[src/rtl/branch_unit_if.sv]
// Bus between the EX stage / front end and branch_unit: EX operands,
// comparator flags, prediction lookup, redirect/flush and statistics.
interface branch_unit_if;
    logic [31:0] i_if_pc;
    logic        o_pred_taken;
    logic        i_ex_valid;
    logic        i_stall;
    logic        i_ex_branch;
    logic        i_ex_jump;
    logic [2:0]  i_ex_funct3;
    logic [31:0] i_ex_pc;
    logic [31:0] i_ex_target;
    logic        i_ex_pred_taken;
    logic        o_brUn;
    logic        i_brEq;
    logic        i_brLT;
    logic        o_redirect;
    logic [31:0] o_redirect_pc;
    logic        o_flush;
    logic [31:0] o_br_count;
    logic [31:0] o_mispredict_count;

    modport master (
        output i_if_pc, i_ex_valid, i_stall, i_ex_branch, i_ex_jump, i_ex_funct3,
               i_ex_pc, i_ex_target, i_ex_pred_taken, i_brEq, i_brLT,
        input  o_pred_taken, o_brUn, o_redirect, o_redirect_pc, o_flush,
               o_br_count, o_mispredict_count
    );

    modport slave (
        input  i_if_pc, i_ex_valid, i_stall, i_ex_branch, i_ex_jump, i_ex_funct3,
               i_ex_pc, i_ex_target, i_ex_pred_taken, i_brEq, i_brLT,
        output o_pred_taken, o_brUn, o_redirect, o_redirect_pc, o_flush,
               o_br_count, o_mispredict_count
    );
endinterface

[src/rtl/branch_unit.sv]
// EX-stage branch resolution: outcome, registered redirect + multi-cycle flush,
// statistics, and a 2-bit BHT that exists only when BRANCH_UNIT_BHT_EN is defined.
module branch_unit #(
    parameter int unsigned FLUSH_CYCLES = 2,
    parameter int unsigned BHT_BITS     = 4
) (
    input logic          i_clk,
    input logic          i_rst,
    branch_unit_if.slave bus
);
    localparam int unsigned CW = $clog2(FLUSH_CYCLES + 1);

    typedef enum logic {S_IDLE, S_FLUSH} state_t;

    state_t      r_state;
    logic [CW-1:0] r_flush_cnt;
    logic        r_redirect;
    logic [31:0] r_redirect_pc;
    logic        r_flush;
    logic [31:0] r_br_count;
    logic [31:0] r_mis_count;

    logic        w_taken;
    logic        w_cond_valid;
    logic        w_resolve;
    logic        w_is_br;
    logic        w_pred;
    logic        w_mispredict;
    logic        w_redirect_req;
    logic [31:0] w_redirect_pc;
    logic        w_unused;

    assign bus.o_brUn = (bus.i_ex_funct3[2:1] == 2'b11);

    always_comb begin
        w_taken      = 1'b0;
        w_cond_valid = 1'b1;
        case (bus.i_ex_funct3)
            3'b000:          w_taken = bus.i_brEq;
            3'b001:          w_taken = !bus.i_brEq;
            3'b100, 3'b110:  w_taken = bus.i_brLT;
            3'b101, 3'b111:  w_taken = !bus.i_brLT;
            default:         w_cond_valid = 1'b0;
        endcase
    end

    assign w_resolve = bus.i_ex_valid && !bus.i_stall && (r_state == S_IDLE)
                       && (bus.i_ex_branch || bus.i_ex_jump);
    // Jump wins when both qualifiers are set.
    assign w_is_br        = bus.i_ex_branch && !bus.i_ex_jump;
    assign w_mispredict   = w_is_br && (w_taken != w_pred);
    assign w_redirect_req = w_resolve && (bus.i_ex_jump || w_mispredict);
    assign w_redirect_pc  = (bus.i_ex_jump || w_taken) ? bus.i_ex_target
                                                       : bus.i_ex_pc + 32'd4;

`ifdef BRANCH_UNIT_BHT_EN
    logic [1:0]          r_bht [2**BHT_BITS];
    logic [BHT_BITS-1:0] w_ex_idx;
    logic [BHT_BITS-1:0] w_if_idx;
    logic                w_bht_we;

    assign w_ex_idx          = bus.i_ex_pc[BHT_BITS+1:2];
    assign w_if_idx          = bus.i_if_pc[BHT_BITS+1:2];
    assign w_bht_we          = w_resolve && w_is_br && w_cond_valid;
    assign w_pred            = bus.i_ex_pred_taken;
    assign bus.o_pred_taken  = r_bht[w_if_idx][1];
    assign w_unused          = ^{bus.i_if_pc[31:BHT_BITS+2], bus.i_if_pc[1:0]};

    always_ff @(posedge i_clk or posedge i_rst) begin
        if (i_rst) begin
            for (int unsigned i = 0; i < 2**BHT_BITS; i++) r_bht[i] <= 2'b01;
        end else if (w_bht_we) begin
            if (w_taken) begin
                if (r_bht[w_ex_idx] != 2'b11) r_bht[w_ex_idx] <= r_bht[w_ex_idx] + 2'd1;
            end else begin
                if (r_bht[w_ex_idx] != 2'b00) r_bht[w_ex_idx] <= r_bht[w_ex_idx] - 2'd1;
            end
        end
    end
`else
    assign w_pred           = 1'b0;
    assign bus.o_pred_taken = 1'b0;
    assign w_unused         = ^{bus.i_if_pc, bus.i_ex_pred_taken, w_cond_valid};
`endif

    always_ff @(posedge i_clk or posedge i_rst) begin
        if (i_rst) begin
            r_state       <= S_IDLE;
            r_flush_cnt   <= '0;
            r_redirect    <= 1'b0;
            r_redirect_pc <= '0;
            r_flush       <= 1'b0;
            r_br_count    <= '0;
            r_mis_count   <= '0;
        end else begin
            r_redirect <= 1'b0;
            case (r_state)
                S_IDLE: begin
                    if (w_resolve && w_is_br) begin
                        r_br_count <= r_br_count + 32'd1;
                        if (w_mispredict) r_mis_count <= r_mis_count + 32'd1;
                    end
                    if (w_redirect_req) begin
                        r_redirect    <= 1'b1;
                        r_redirect_pc <= w_redirect_pc;
                        r_flush       <= 1'b1;
                        r_flush_cnt   <= CW'(FLUSH_CYCLES);
                        r_state       <= S_FLUSH;
                    end
                end
                S_FLUSH: begin
                    r_flush_cnt <= r_flush_cnt - CW'(1);
                    if (r_flush_cnt == CW'(1)) begin
                        r_flush <= 1'b0;
                        r_state <= S_IDLE;
                    end
                end
                default: r_state <= S_IDLE;
            endcase
        end
    end

    assign bus.o_redirect         = r_redirect;
    assign bus.o_redirect_pc      = r_redirect_pc;
    assign bus.o_flush            = r_flush;
    assign bus.o_br_count         = r_br_count;
    assign bus.o_mispredict_count = r_mis_count;
endmodule

[src/flat_wrapper.sv]
// flat-port wrapper written by rule: the top's interface ports become plain ports
module branch_unit_flat 
#(
    parameter int unsigned FLUSH_CYCLES = 2,
    parameter int unsigned BHT_BITS     = 4
)
  (i_clk, i_rst, bus_i_if_pc, bus_i_ex_valid, bus_i_stall, bus_i_ex_branch, bus_i_ex_jump, bus_i_ex_funct3, bus_i_ex_pc, bus_i_ex_target, bus_i_ex_pred_taken, bus_i_brEq, bus_i_brLT, bus_o_pred_taken, bus_o_brUn, bus_o_redirect, bus_o_redirect_pc, bus_o_flush, bus_o_br_count, bus_o_mispredict_count);
  branch_unit_if bus_i ();
  input logic i_clk;
  input logic i_rst;
  input wire logic [$bits(bus_i.i_if_pc)-1:0] bus_i_if_pc;
  input wire logic [$bits(bus_i.i_ex_valid)-1:0] bus_i_ex_valid;
  input wire logic [$bits(bus_i.i_stall)-1:0] bus_i_stall;
  input wire logic [$bits(bus_i.i_ex_branch)-1:0] bus_i_ex_branch;
  input wire logic [$bits(bus_i.i_ex_jump)-1:0] bus_i_ex_jump;
  input wire logic [$bits(bus_i.i_ex_funct3)-1:0] bus_i_ex_funct3;
  input wire logic [$bits(bus_i.i_ex_pc)-1:0] bus_i_ex_pc;
  input wire logic [$bits(bus_i.i_ex_target)-1:0] bus_i_ex_target;
  input wire logic [$bits(bus_i.i_ex_pred_taken)-1:0] bus_i_ex_pred_taken;
  input wire logic [$bits(bus_i.i_brEq)-1:0] bus_i_brEq;
  input wire logic [$bits(bus_i.i_brLT)-1:0] bus_i_brLT;
  output wire logic [$bits(bus_i.o_pred_taken)-1:0] bus_o_pred_taken;
  output wire logic [$bits(bus_i.o_brUn)-1:0] bus_o_brUn;
  output wire logic [$bits(bus_i.o_redirect)-1:0] bus_o_redirect;
  output wire logic [$bits(bus_i.o_redirect_pc)-1:0] bus_o_redirect_pc;
  output wire logic [$bits(bus_i.o_flush)-1:0] bus_o_flush;
  output wire logic [$bits(bus_i.o_br_count)-1:0] bus_o_br_count;
  output wire logic [$bits(bus_i.o_mispredict_count)-1:0] bus_o_mispredict_count;
  assign bus_i.i_if_pc = bus_i_if_pc;
  assign bus_i.i_ex_valid = bus_i_ex_valid;
  assign bus_i.i_stall = bus_i_stall;
  assign bus_i.i_ex_branch = bus_i_ex_branch;
  assign bus_i.i_ex_jump = bus_i_ex_jump;
  assign bus_i.i_ex_funct3 = bus_i_ex_funct3;
  assign bus_i.i_ex_pc = bus_i_ex_pc;
  assign bus_i.i_ex_target = bus_i_ex_target;
  assign bus_i.i_ex_pred_taken = bus_i_ex_pred_taken;
  assign bus_i.i_brEq = bus_i_brEq;
  assign bus_i.i_brLT = bus_i_brLT;
  assign bus_o_pred_taken = bus_i.o_pred_taken;
  assign bus_o_brUn = bus_i.o_brUn;
  assign bus_o_redirect = bus_i.o_redirect;
  assign bus_o_redirect_pc = bus_i.o_redirect_pc;
  assign bus_o_flush = bus_i.o_flush;
  assign bus_o_br_count = bus_i.o_br_count;
  assign bus_o_mispredict_count = bus_i.o_mispredict_count;
  branch_unit #(.FLUSH_CYCLES(FLUSH_CYCLES), .BHT_BITS(BHT_BITS)) u_core (.i_clk(i_clk), .i_rst(i_rst), .bus(bus_i));
endmodule
[config.mk]
export PLATFORM = asap7
export DESIGN_NAME = branch_unit_flat
export DESIGN_NICKNAME = d
export VERILOG_FILES = /design/src/rtl/branch_unit_if.sv /design/src/rtl/branch_unit.sv /design/src/flat_wrapper.sv
export SDC_FILE = /design/constraint.sdc
export NUM_CORES = 1
export LEC_CHECK = 0
export BUFFER_PORTS_ARGS = -buffer_cell BUFx2_ASAP7_75t_R
export CAP_MARGIN = 30
export CORE_ASPECT_RATIO = 0.9
export CORE_MARGIN = 1.5
export CORE_UTILIZATION = 35
export CORNER = BC
export DETAILED_ROUTE_END_ITERATION = 16
export PLACE_DENSITY = 0.67
export SYNTH_ARGS = -nofsm -noshare
export SYNTH_HDL_FRONTEND = slang
export SYNTH_SLANG_ARGS = --single-unit
[constraint.sdc]
# times in ps, capacitances in fF
create_clock -name i_clk -period 280 [get_ports i_clk]
set_input_delay 14 -clock i_clk [delete_from_list [all_inputs] [get_ports i_clk]]
set_output_delay 14 -clock i_clk [all_outputs]
set_load 2 [all_outputs]
==> metrics.txt, run 1 <==
status=finished clean; vias in the first global route=4966; post_cts resized=0; RSZ-0062 raised after global routing=no; Core Box Area=199 um^2; final cell count without fillers=881; HPWL Detailed=1.13 mm; adder-cell share of the synthesized area=0; placed cell area=88.3 um^2; area grow syn2layout=33.4%; Worst setup SP type=flip-flop; CTS tree=done; setup_tns=0 ps; TritonCTS buffer count=9; critical path class=flip-flop to flip-flop; Required @ worst endpoint=317 ps; most used cell, CP=OR3x1; drt pass-1 iters=3; Slew HR=0.496; Initial Util=0.358; Buffers on Ports=141; Final #Nets=886; skew final=4.74 ps; Die Width=18.0 um; reg2reg end=u_core.bus.o_mispredict_count[11]; final setup fails=0; cell count after synthesis=467; Die Ht=16.5 um; max-slew violations=0; final period utilization=0.915; slack of the worst reg-to-reg path=24 ps; Syn. warnings=1; clock slew at reported path FFs=24 ps; FF-to-FF path depth=6; Post-CTS Hold Fix Bufs=66; Post-Place Worst Slack=30.0 ps; pwr/cell area=15800 nW/um^2; 1st-iter DRT viols=75; Post-DRT Antenna Nets=0; largest net degree at the start of global routing=45; wirelength, routed=1.57 mm; sequential cell area=38.3 um^2; # DRC=0; wire per inst=1.78 um; n_diodes=0; maximum root-to-sink buffer count=2; worst setup margin=23.9 ps; post-CTS setup buffers=0; Distinct cells, synth=25; count of state elements after synthesis=101; Post-Syn Area=71.2 um^2; Hold WS=2.01 ps; gr usage total=0.0647; Crit path largest cell delay=58 ps; Final Cell Area=94.9 um^2; sequential fraction of the synthesis area=0.538; Compound-Gate Fraction of Synth Area=0.0596; Worst-Margin Slew=161 ps; total power=1.50 mW; grt ovf=0; worst min-delay path class=input pin to asynchronous set/reset pin; max-capacitance violation count=0; crit end category=flip-flop; worst r2r src=u_core.bus.o_mispredict_count[0]; clk sinks=101; routability-driven placement congestion ratio=0.533; Simple-Gate Fraction of Synth Area=0.177; CTS Root Cell=BUFx4; peak supply drop=0.00495 V; footprint of the multi-input gates=26.8 um^2; Static Leakage=46.0 nW; Final Util=0.478; Avg Inst Size Synth=0.152 um^2; die area=298 um^2; CP Max Fanout=22; placed cell count=799; largest family of logic cells by synthesized area=simple AND/OR/NAND/NOR gates; Worst-Skew Late Latency=51 ps; crit-path cells=OR3x1 > OR3x1 > OR4x2 > BUFx3 > OR4x1 > XNOR2x1; # fillers=1023; Via-to-Cell Ratio=6.09; global-route wire length before repair=2.50 mm; Max Clk Rate=3910 MHz; arrival time at the worst endpoint=294 ps; Setup crit start=u_core.bus.o_mispredict_count[0]; vias=5366; final hold vios=0; I/O pin cnt=208; H-tree Lvls=3; slowest cell on the critical path=OR4x2; XOR/XNOR share of the synthesized area=0.139; fraction of layout instances using a drive strength above 1=0.386; fin crit period=256 ps; # rows=49
==> cell usage in the layout, fill, tap and decap left out <==
cell type     instances
BUFx6f                2
INVx2                 1
INVx4                 1
AO21x1               34
OAI21x1               6
INVx5                 4
INVx1               105
CKINVDCx6p67          1
OR2x2                 5
NOR2x1                9
AOI21x1               1
OR5x1                13
XOR2x2                2
DFFASRHQNx1         101
BUFx4                 9
OA21x2                3
TIELOx1               1
TIEHIx1             101
NAND2x1               2
AND2x2                7
OR3x1                38
INVx3                 1
AND3x1               33
OR4x2                 1
BUFx2               207
OR4x1                27
XNOR2x1               9
AOI22x1               1
BUFx3                 8
XNOR2x2              50
==> critical path, delay by kind of cell (launching register included) <==
family	cells	cell delay, ps
XOR/XNOR	1	10
buffers and inverters	1	27
flip-flops	1	53
AND/OR/NAND/NOR	4	149
==> cell usage after synthesis <==
| master | number | area [um^2] |
|---|---|---|
| XNOR2x2 | 50 | 8.02 |
| OR3x1 | 38 | 3.32 |
| INVx1 | 106 | 4.64 |
| OR4x2 | 1 | 0.117 |
| TIELOx1 | 1 | 0.0437 |
| AOI21x1 | 1 | 0.117 |
| BUFx2 | 14 | 1.02 |
| AO21x1 | 34 | 2.97 |
| OR2x2 | 5 | 0.437 |
| BUFx3 | 1 | 0.0875 |
| TIEHIx1 | 1 | 0.0437 |
| NAND2x1 | 2 | 0.175 |
| AND2x2 | 7 | 0.612 |
| BUFx6f | 1 | 0.146 |
| DFFASRHQNx1 | 101 | 38.3 |
| AOI22x1 | 1 | 0.146 |
| OA21x2 | 3 | 0.306 |
| XOR2x2 | 2 | 0.321 |
| OR4x1 | 27 | 2.76 |
| BUFx4f | 1 | 0.117 |
| OAI21x1 | 6 | 0.700 |
| XNOR2x1 | 9 | 1.57 |
| NOR2x1 | 9 | 0.787 |
| AND3x1 | 33 | 2.89 |
| OR5x1 | 13 | 1.52 |
==> cells by family after synthesis <==
family	count (synthesis)
and+or+nand+nor	135
xor gates and xnor gates	61
buffers and inverters	123
AOI/OAI and AO/OA	45
other	2
DFF	101
==> worst max-delay path by stage <==
stage                     slack (ps)                                 to
after floorplan                   60  u_core.bus.o_mispredict_count[23]
after global placement            30  u_core.bus.o_mispredict_count[11]
after detailed placement          30  u_core.bus.o_mispredict_count[11]
after CTS                         26  u_core.bus.o_mispredict_count[11]
after global routing              17  u_core.bus.o_mispredict_count[11]
final                             24  u_core.bus.o_mispredict_count[11]
==> flip-flops by register name, summed over array words and instances (netlist names) <==
name / flops
u_core.bus.o_mispredict_count: 32
u_core.bus.o_br_count: 32
u_core.r_flush_cnt: 2
u_core.bus.o_redirect_pc: 32
u_core.r_state: 1
u_core.bus.o_redirect: 1
u_core.bus.o_flush: 1
==> where the power goes <==
group          switching, mW  internal (mW)  leakage, nW
combinational          0.277          0.268         33.7
clock                  0.206         0.0986         1.24
sequential            0.0600          0.595         11.1
==> layout make-up <==
type	instances	share of cell area
clock buffer	9	0.00967
clock inverter	7	0.00967
inverter	106	0.0490
multi-input combinational	241	0.282
sequential	101	0.403
tap	98	0.0301
tie	102	0.0470
timing repair buffer	217	0.169
==> metal layers <==
layer  part of all wire  vias up  GRT usage  wire length, um
M2                 0.40     2925      0.155              627
M1                    -     1998          -                -
M7                    0        -          0                0
M5                0.046        2     0.0209               72
M3                 0.43      367      0.116              683
M6                    0        0          0                0
M4                 0.12       74     0.0272              188
Note: power is estimated with default switching activity, not from simulation.
==> inputs of run 2 (changes only) <==
CORE_UTILIZATION = 50   (was 35)
PLACE_DENSITY = 0.87   (was 0.67)
RECOVER_POWER = 100   (was default)
TNS_END_PERCENT = 10   (was default)
==> metrics.txt, run 2 (synthesis gave the netlist of run 1 again) <==
status=finished clean; placed cell count=782 (-2.1%); Required @ worst endpoint=314 ps (-3 ps); Via-to-Cell Ratio=6.42 (+5.5%); M2 Wirelength=582 um (-7.2%); RSZ-0062 raised after global routing=no; commonest non-fill, non-tap cells in the layout=BUFx2 (214), INVx1 (106), DFFASRHQNx1 (101), TIEHIx1 (101), XNOR2x2 (50); slack of the worst reg-to-reg path=17 ps (-7 ps); I/O pin cnt=208 (unchanged); max-capacitance violation count=0 (unchanged); largest net degree at the start of global routing=38 (-16%); wirelength, routed=1.66 mm (+5.5%); pwr/cell area=16300 nW/um^2 (+2.9%); gr usage total=0.0911 (+0.0264); Final Cell Area=94.0 um^2 (-0.95%); crit end category=flip-flop; worst setup margin=17.2 ps (-6.68 ps); 1st-iter DRT viols=139 (+85%); Core Box Area=139 um^2 (-30%); Worst-Skew Late Latency=49 ps (-2 ps); most common cell after layout, fill and taps aside=BUFx2; DR WL M3=818 um (+20%); post_cts resized=0 (unchanged); clock slew at reported path FFs=19 ps (-5 ps); Die Ht=14.3 um (-13%); vias in the first global route=5179 (+4.3%); Final #Nets=884 (-0.23%); clk sinks=101 (unchanged); setup_tns=0 ps (unchanged); Die Width=15.6 um (-14%); global-route wire length before repair=2.65 mm (+6.0%); drt pass-1 iters=4 (+1); Buffers on Ports=141 (unchanged); Post-DRT Antenna Nets=0 (unchanged); Worst-Margin Slew=233 ps (+71.6 ps); final cell count without fillers=861 (-2.3%); Static Leakage=45.7 nW (-0.63%); area grow syn2layout=32.2%; H-tree Lvls=3 (unchanged); n_diodes=0 (unchanged); wire per inst=1.93 um (+8.0%); final period utilization=0.938 (+0.0239); Initial Util=0.513 (+0.155); HPWL Detailed=1.16 mm (+2.8%); fraction of layout instances using a drive strength above 1=0.380 (-0.00572); routability-driven placement congestion ratio=0.580 (+8.8%); # DRC=0 (unchanged); CTS Root Cell=BUFx4; final hold vios=0 (unchanged); grt ovf=0 (unchanged); skew final=3.50 ps (-1.24 ps); maximum root-to-sink buffer count=2 (unchanged); Post-Place Worst Slack=31.2 ps (+1.21 ps); Max Clk Rate=3810 MHz (-2.5%); final setup fails=0 (unchanged); vias=5531 (+3.1%); TritonCTS buffer count=9 (unchanged); arrival time at the worst endpoint=297 ps (+3 ps); worst min-delay path class=input pin to flip-flop; routed wl M4=188 um (unchanged); placed cell area=87.7 um^2 (-0.69%); Slew HR=0.273 (-0.224); total power=1.53 mW (+1.9%); CTS tree=done; fin crit period=263 ps (+6.68 ps); die area=223 um^2 (-25%); CP Max Fanout=11 (-50%); critical path class=flip-flop to flip-flop; peak supply drop=0.00515 V (+4.0%); max-slew violations=0 (unchanged); # rows=41 (-16%); Worst setup SP type=flip-flop
[run 2: stage by stage]
stage | utilization | hold WS [ps]
2_1_floorplan | - | 18.9
3_3_place_gp | 0.632 | 30.9
3_5_place_dp | 0.632 | 31.3
4_1_cts | 0.679 | 0.910
5_1_grt | 0.678 | 0.110
6_report | 0.678 | 3.71
[run 2: worst paths after layout]
kind / cells past startpoint / to / startpoint
worst max-delay path: 6 / u_core.bus.o_mispredict_count[23] / u_core.r_state
worst min-delay path: 4 / u_core.bus.o_redirect_pc[27] / bus_i_ex_target[27]
worst max register to register: 6 / u_core.bus.o_mispredict_count[23] / u_core.r_state
worst min register to register: 1 / u_core.bus.o_flush / u_core.bus.o_flush
max in group asynchronous: 4 / u_core.bus.o_mispredict_count[28] / i_rst
min in group asynchronous: 3 / u_core.bus.o_br_count[23] / i_rst
[run 2: what timing repair did]
item,in CTS,in global routing
endpoints found under the setup margin,0,0
hold buffers,65,0
endpoints found under the hold margin,66,0
setup buffers,0,0
[run 2: where the power goes]
group	switching, mW	leakage [nW]	internal, mW
registers	0.0619	11.1	0.596
logic	0.288	33.2	0.263
clock network	0.163	1.49	0.162
total	0.513	45.7	1.02
[run 2: critical path, stage by stage, from the launching register on]
cell	delay, ps
DFFASRHQNx1	50
INVx1	13
OR5x1	47
OR4x1	55
BUFx2	31
OR5x1	36
XNOR2x1	10
[run 2: layout make-up]
| type | instances | area [um^2] |
|---|---|---|
| tap | 82 | 2.39 |
| timing repair buffer | 215 | 15.7 |
| tie | 102 | 4.46 |
| fill | 654 | 44.6 |
| multi-input combinational | 241 | 26.8 |
| inverter | 106 | 4.64 |
| clock buffer | 14 | 1.81 |
| sequential | 101 | 38.3 |
[run 2: per-layer routing]
layer	track usage	part of all wire
M2	0.204	0.35
M3	0.186	0.49
M4	0.0247	0.11
M5	0.0305	0.040
M6	0.000273	0
M7	0.00127	0.0012
==> inputs of run 3 (changes only) <==
GPL_TIMING_DRIVEN = 0   (was default)
==> metrics.txt, run 3 (synthesis gave the netlist of run 1 again) <==
CP delay by family, top=simple AND/OR/NAND/NOR gates; gr usage total=0.0911 (about the same); die area=223 um^2 (unchanged); I/O pin cnt=208 (unchanged); Required @ worst endpoint=315 ps (about the same); H-tree Lvls=3 (unchanged); Initial Util=0.513 (unchanged); sequential cell area=38.3 um^2 (unchanged); Worst setup SP type=flip-flop; max-capacitance violation count=0 (unchanged); footprint of the multi-input gates=26.8 um^2 (unchanged); arrival time at the worst endpoint=285 ps (-12 ps); # DRC=0 (unchanged); Slew HR=0.507 (+0.235); Die Width=15.6 um (unchanged); Die Ht=14.3 um (unchanged); crit end category=flip-flop; peak supply drop=0.00602 V (+17%); drt pass-1 iters=4 (unchanged); CTS Root Cell=BUFx4; wirelength, routed=1.67 mm (+0.42%); HPWL Detailed=1.18 mm (+1.8%); CTS tree=done; slowest cell on the critical path=DFFASRHQNx1; maximum root-to-sink buffer count=2 (unchanged); routability-driven placement congestion ratio=0.593 (+2.1%); Worst-Skew Late Latency=49 ps (about the same); final cell count without fillers=875 (+1.6%); setup_tns=0 ps (unchanged); final period utilization=0.892 (-0.0466); Core Box Area=139 um^2 (unchanged); clk sinks=101 (unchanged); total power=1.57 mW (+2.5%); most used cell, CP=OR3x1; fin crit period=250 ps (-13.0 ps); fraction of layout instances using a drive strength above 1=0.391 (+0.0109); post_cts resized=0 (unchanged); Static Leakage=46.8 nW (+2.4%); Post-Place Worst Slack=46.0 ps (+14.7 ps); status=finished clean; final hold vios=0 (unchanged); Via-to-Cell Ratio=6.38 (-0.71%); TritonCTS buffer count=9 (unchanged); worst min-delay path class=input pin to flip-flop; area grow syn2layout=33.8%; Max Clk Rate=4000 MHz (+5.2%); most common cell after layout, fill and taps aside=BUFx2; max-slew violations=0 (unchanged); # fillers=633 (-3.2%); crit-path cells=OR3x1 > OR3x1 > OR4x1 > BUFx2 > OR5x1 > XNOR2x1; # rows=41 (unchanged); grt ovf=0 (unchanged); Post-DRT Antenna Nets=0 (unchanged); pwr/cell area=16500 nW/um^2 (+1.3%); wire per inst=1.90 um (-1.2%); final setup fails=0 (unchanged); n_diodes=0 (unchanged); CP Buf/Inv Count=1 (-1); placed cell count=792 (+1.3%); 1st-iter DRT viols=146 (+5.0%); skew final=3.33 ps (-0.170 ps); post-CTS setup buffers=0 (unchanged); vias=5581 (+0.90%); RSZ-0062 raised after global routing=no; global-route wire length before repair=2.68 mm (+1.3%); largest net degree at the start of global routing=45 (+18%); clock slew at reported path FFs=21 ps (about the same); Crit path largest cell delay=53 ps (-3 ps); Final #Nets=896 (+1.4%); Buffers on Ports=141 (unchanged); commonest non-fill, non-tap cells in the layout=BUFx2 (228), INVx1 (106), DFFASRHQNx1 (101), TIEHIx1 (101), XNOR2x2 (50); vias in the first global route=5275 (+1.9%); Worst-Margin Slew=158 ps (-75.1 ps); worst setup margin=30.3 ps (+13.0 ps); CP Max Fanout=10 (-1); critical path class=flip-flop to flip-flop
## run 3: power by group
part	switching, mW	internal [mW]	leakage [nW]
Sequential	0.0619	0.595	11.1
Clock	0.173	0.188	1.78
Combinational	0.286	0.268	33.9
## run 3: final timing paths
kind	from	to	slack, ps	depth (start not counted)
max	u_core.bus.o_mispredict_count[0]	u_core.bus.o_mispredict_count[23]	30	6
max in group asynchronous	i_rst	u_core.bus.o_redirect_pc[6]	139	5
min reg2reg	u_core.bus.o_flush	u_core.bus.o_flush	39	1
max reg2reg	u_core.bus.o_mispredict_count[0]	u_core.bus.o_mispredict_count[23]	30	6
min in group asynchronous	i_rst	u_core.bus.o_br_count[19]	24	4
min	bus_i_ex_target[13]	u_core.bus.o_redirect_pc[13]	9	5
## run 3: worst register-to-register path, stage by stage (launching register included)
cell	delay [ps]
DFFASRHQNx1	53
OR3x1	31
OR3x1	31
OR4x1	41
BUFx2	31
OR5x1	39
XNOR2x1	10
## run 3: layer usage
metal | routed length (um) | part of all wire | up-vias | global-route usage
M1 | - | - | 2016 | -
M2 | 600 | 0.36 | 2992 | 0.206
M3 | 809 | 0.49 | 493 | 0.183
M4 | 191 | 0.11 | 80 | 0.0279
M5 | 65 | 0.039 | 0 | 0.0298
M6 | 0 | 0 | 0 | 0
M7 | 0 | 0 | - | 0
## run 3: final cells by class
| cell class | count | share of cell area |
|---|---|---|
| sequential | 101 | 0.402 |
| inverter | 106 | 0.0487 |
| tie | 102 | 0.0469 |
| timing repair buffer | 210 | 0.161 |
| tap | 82 | 0.0251 |
| clock inverter | 1 | 0.000919 |
| clock buffer | 15 | 0.0214 |
| buffer | 17 | 0.0130 |
| multi-input combinational | 241 | 0.281 |
## run 3: repair_timing
action                     in CTS  in global routing
hold endpoints to repair       55                  0
hold buffers                   67                  0
setup endpoints to repair       0                  0
## run 3: metrics by stage
step | hold slack (ps) | utilization | area, um^2
finish | 8.79 | 0.687 | 95.2
global route | 5.65 | 0.687 | 95.2
CTS | 3.89 | 0.691 | 95.9
detailed placement | 31.6 | 0.641 | 88.9
global placement | 31.2 | 0.636 | 88.2
floorplan | 18.9 | - | 75.5
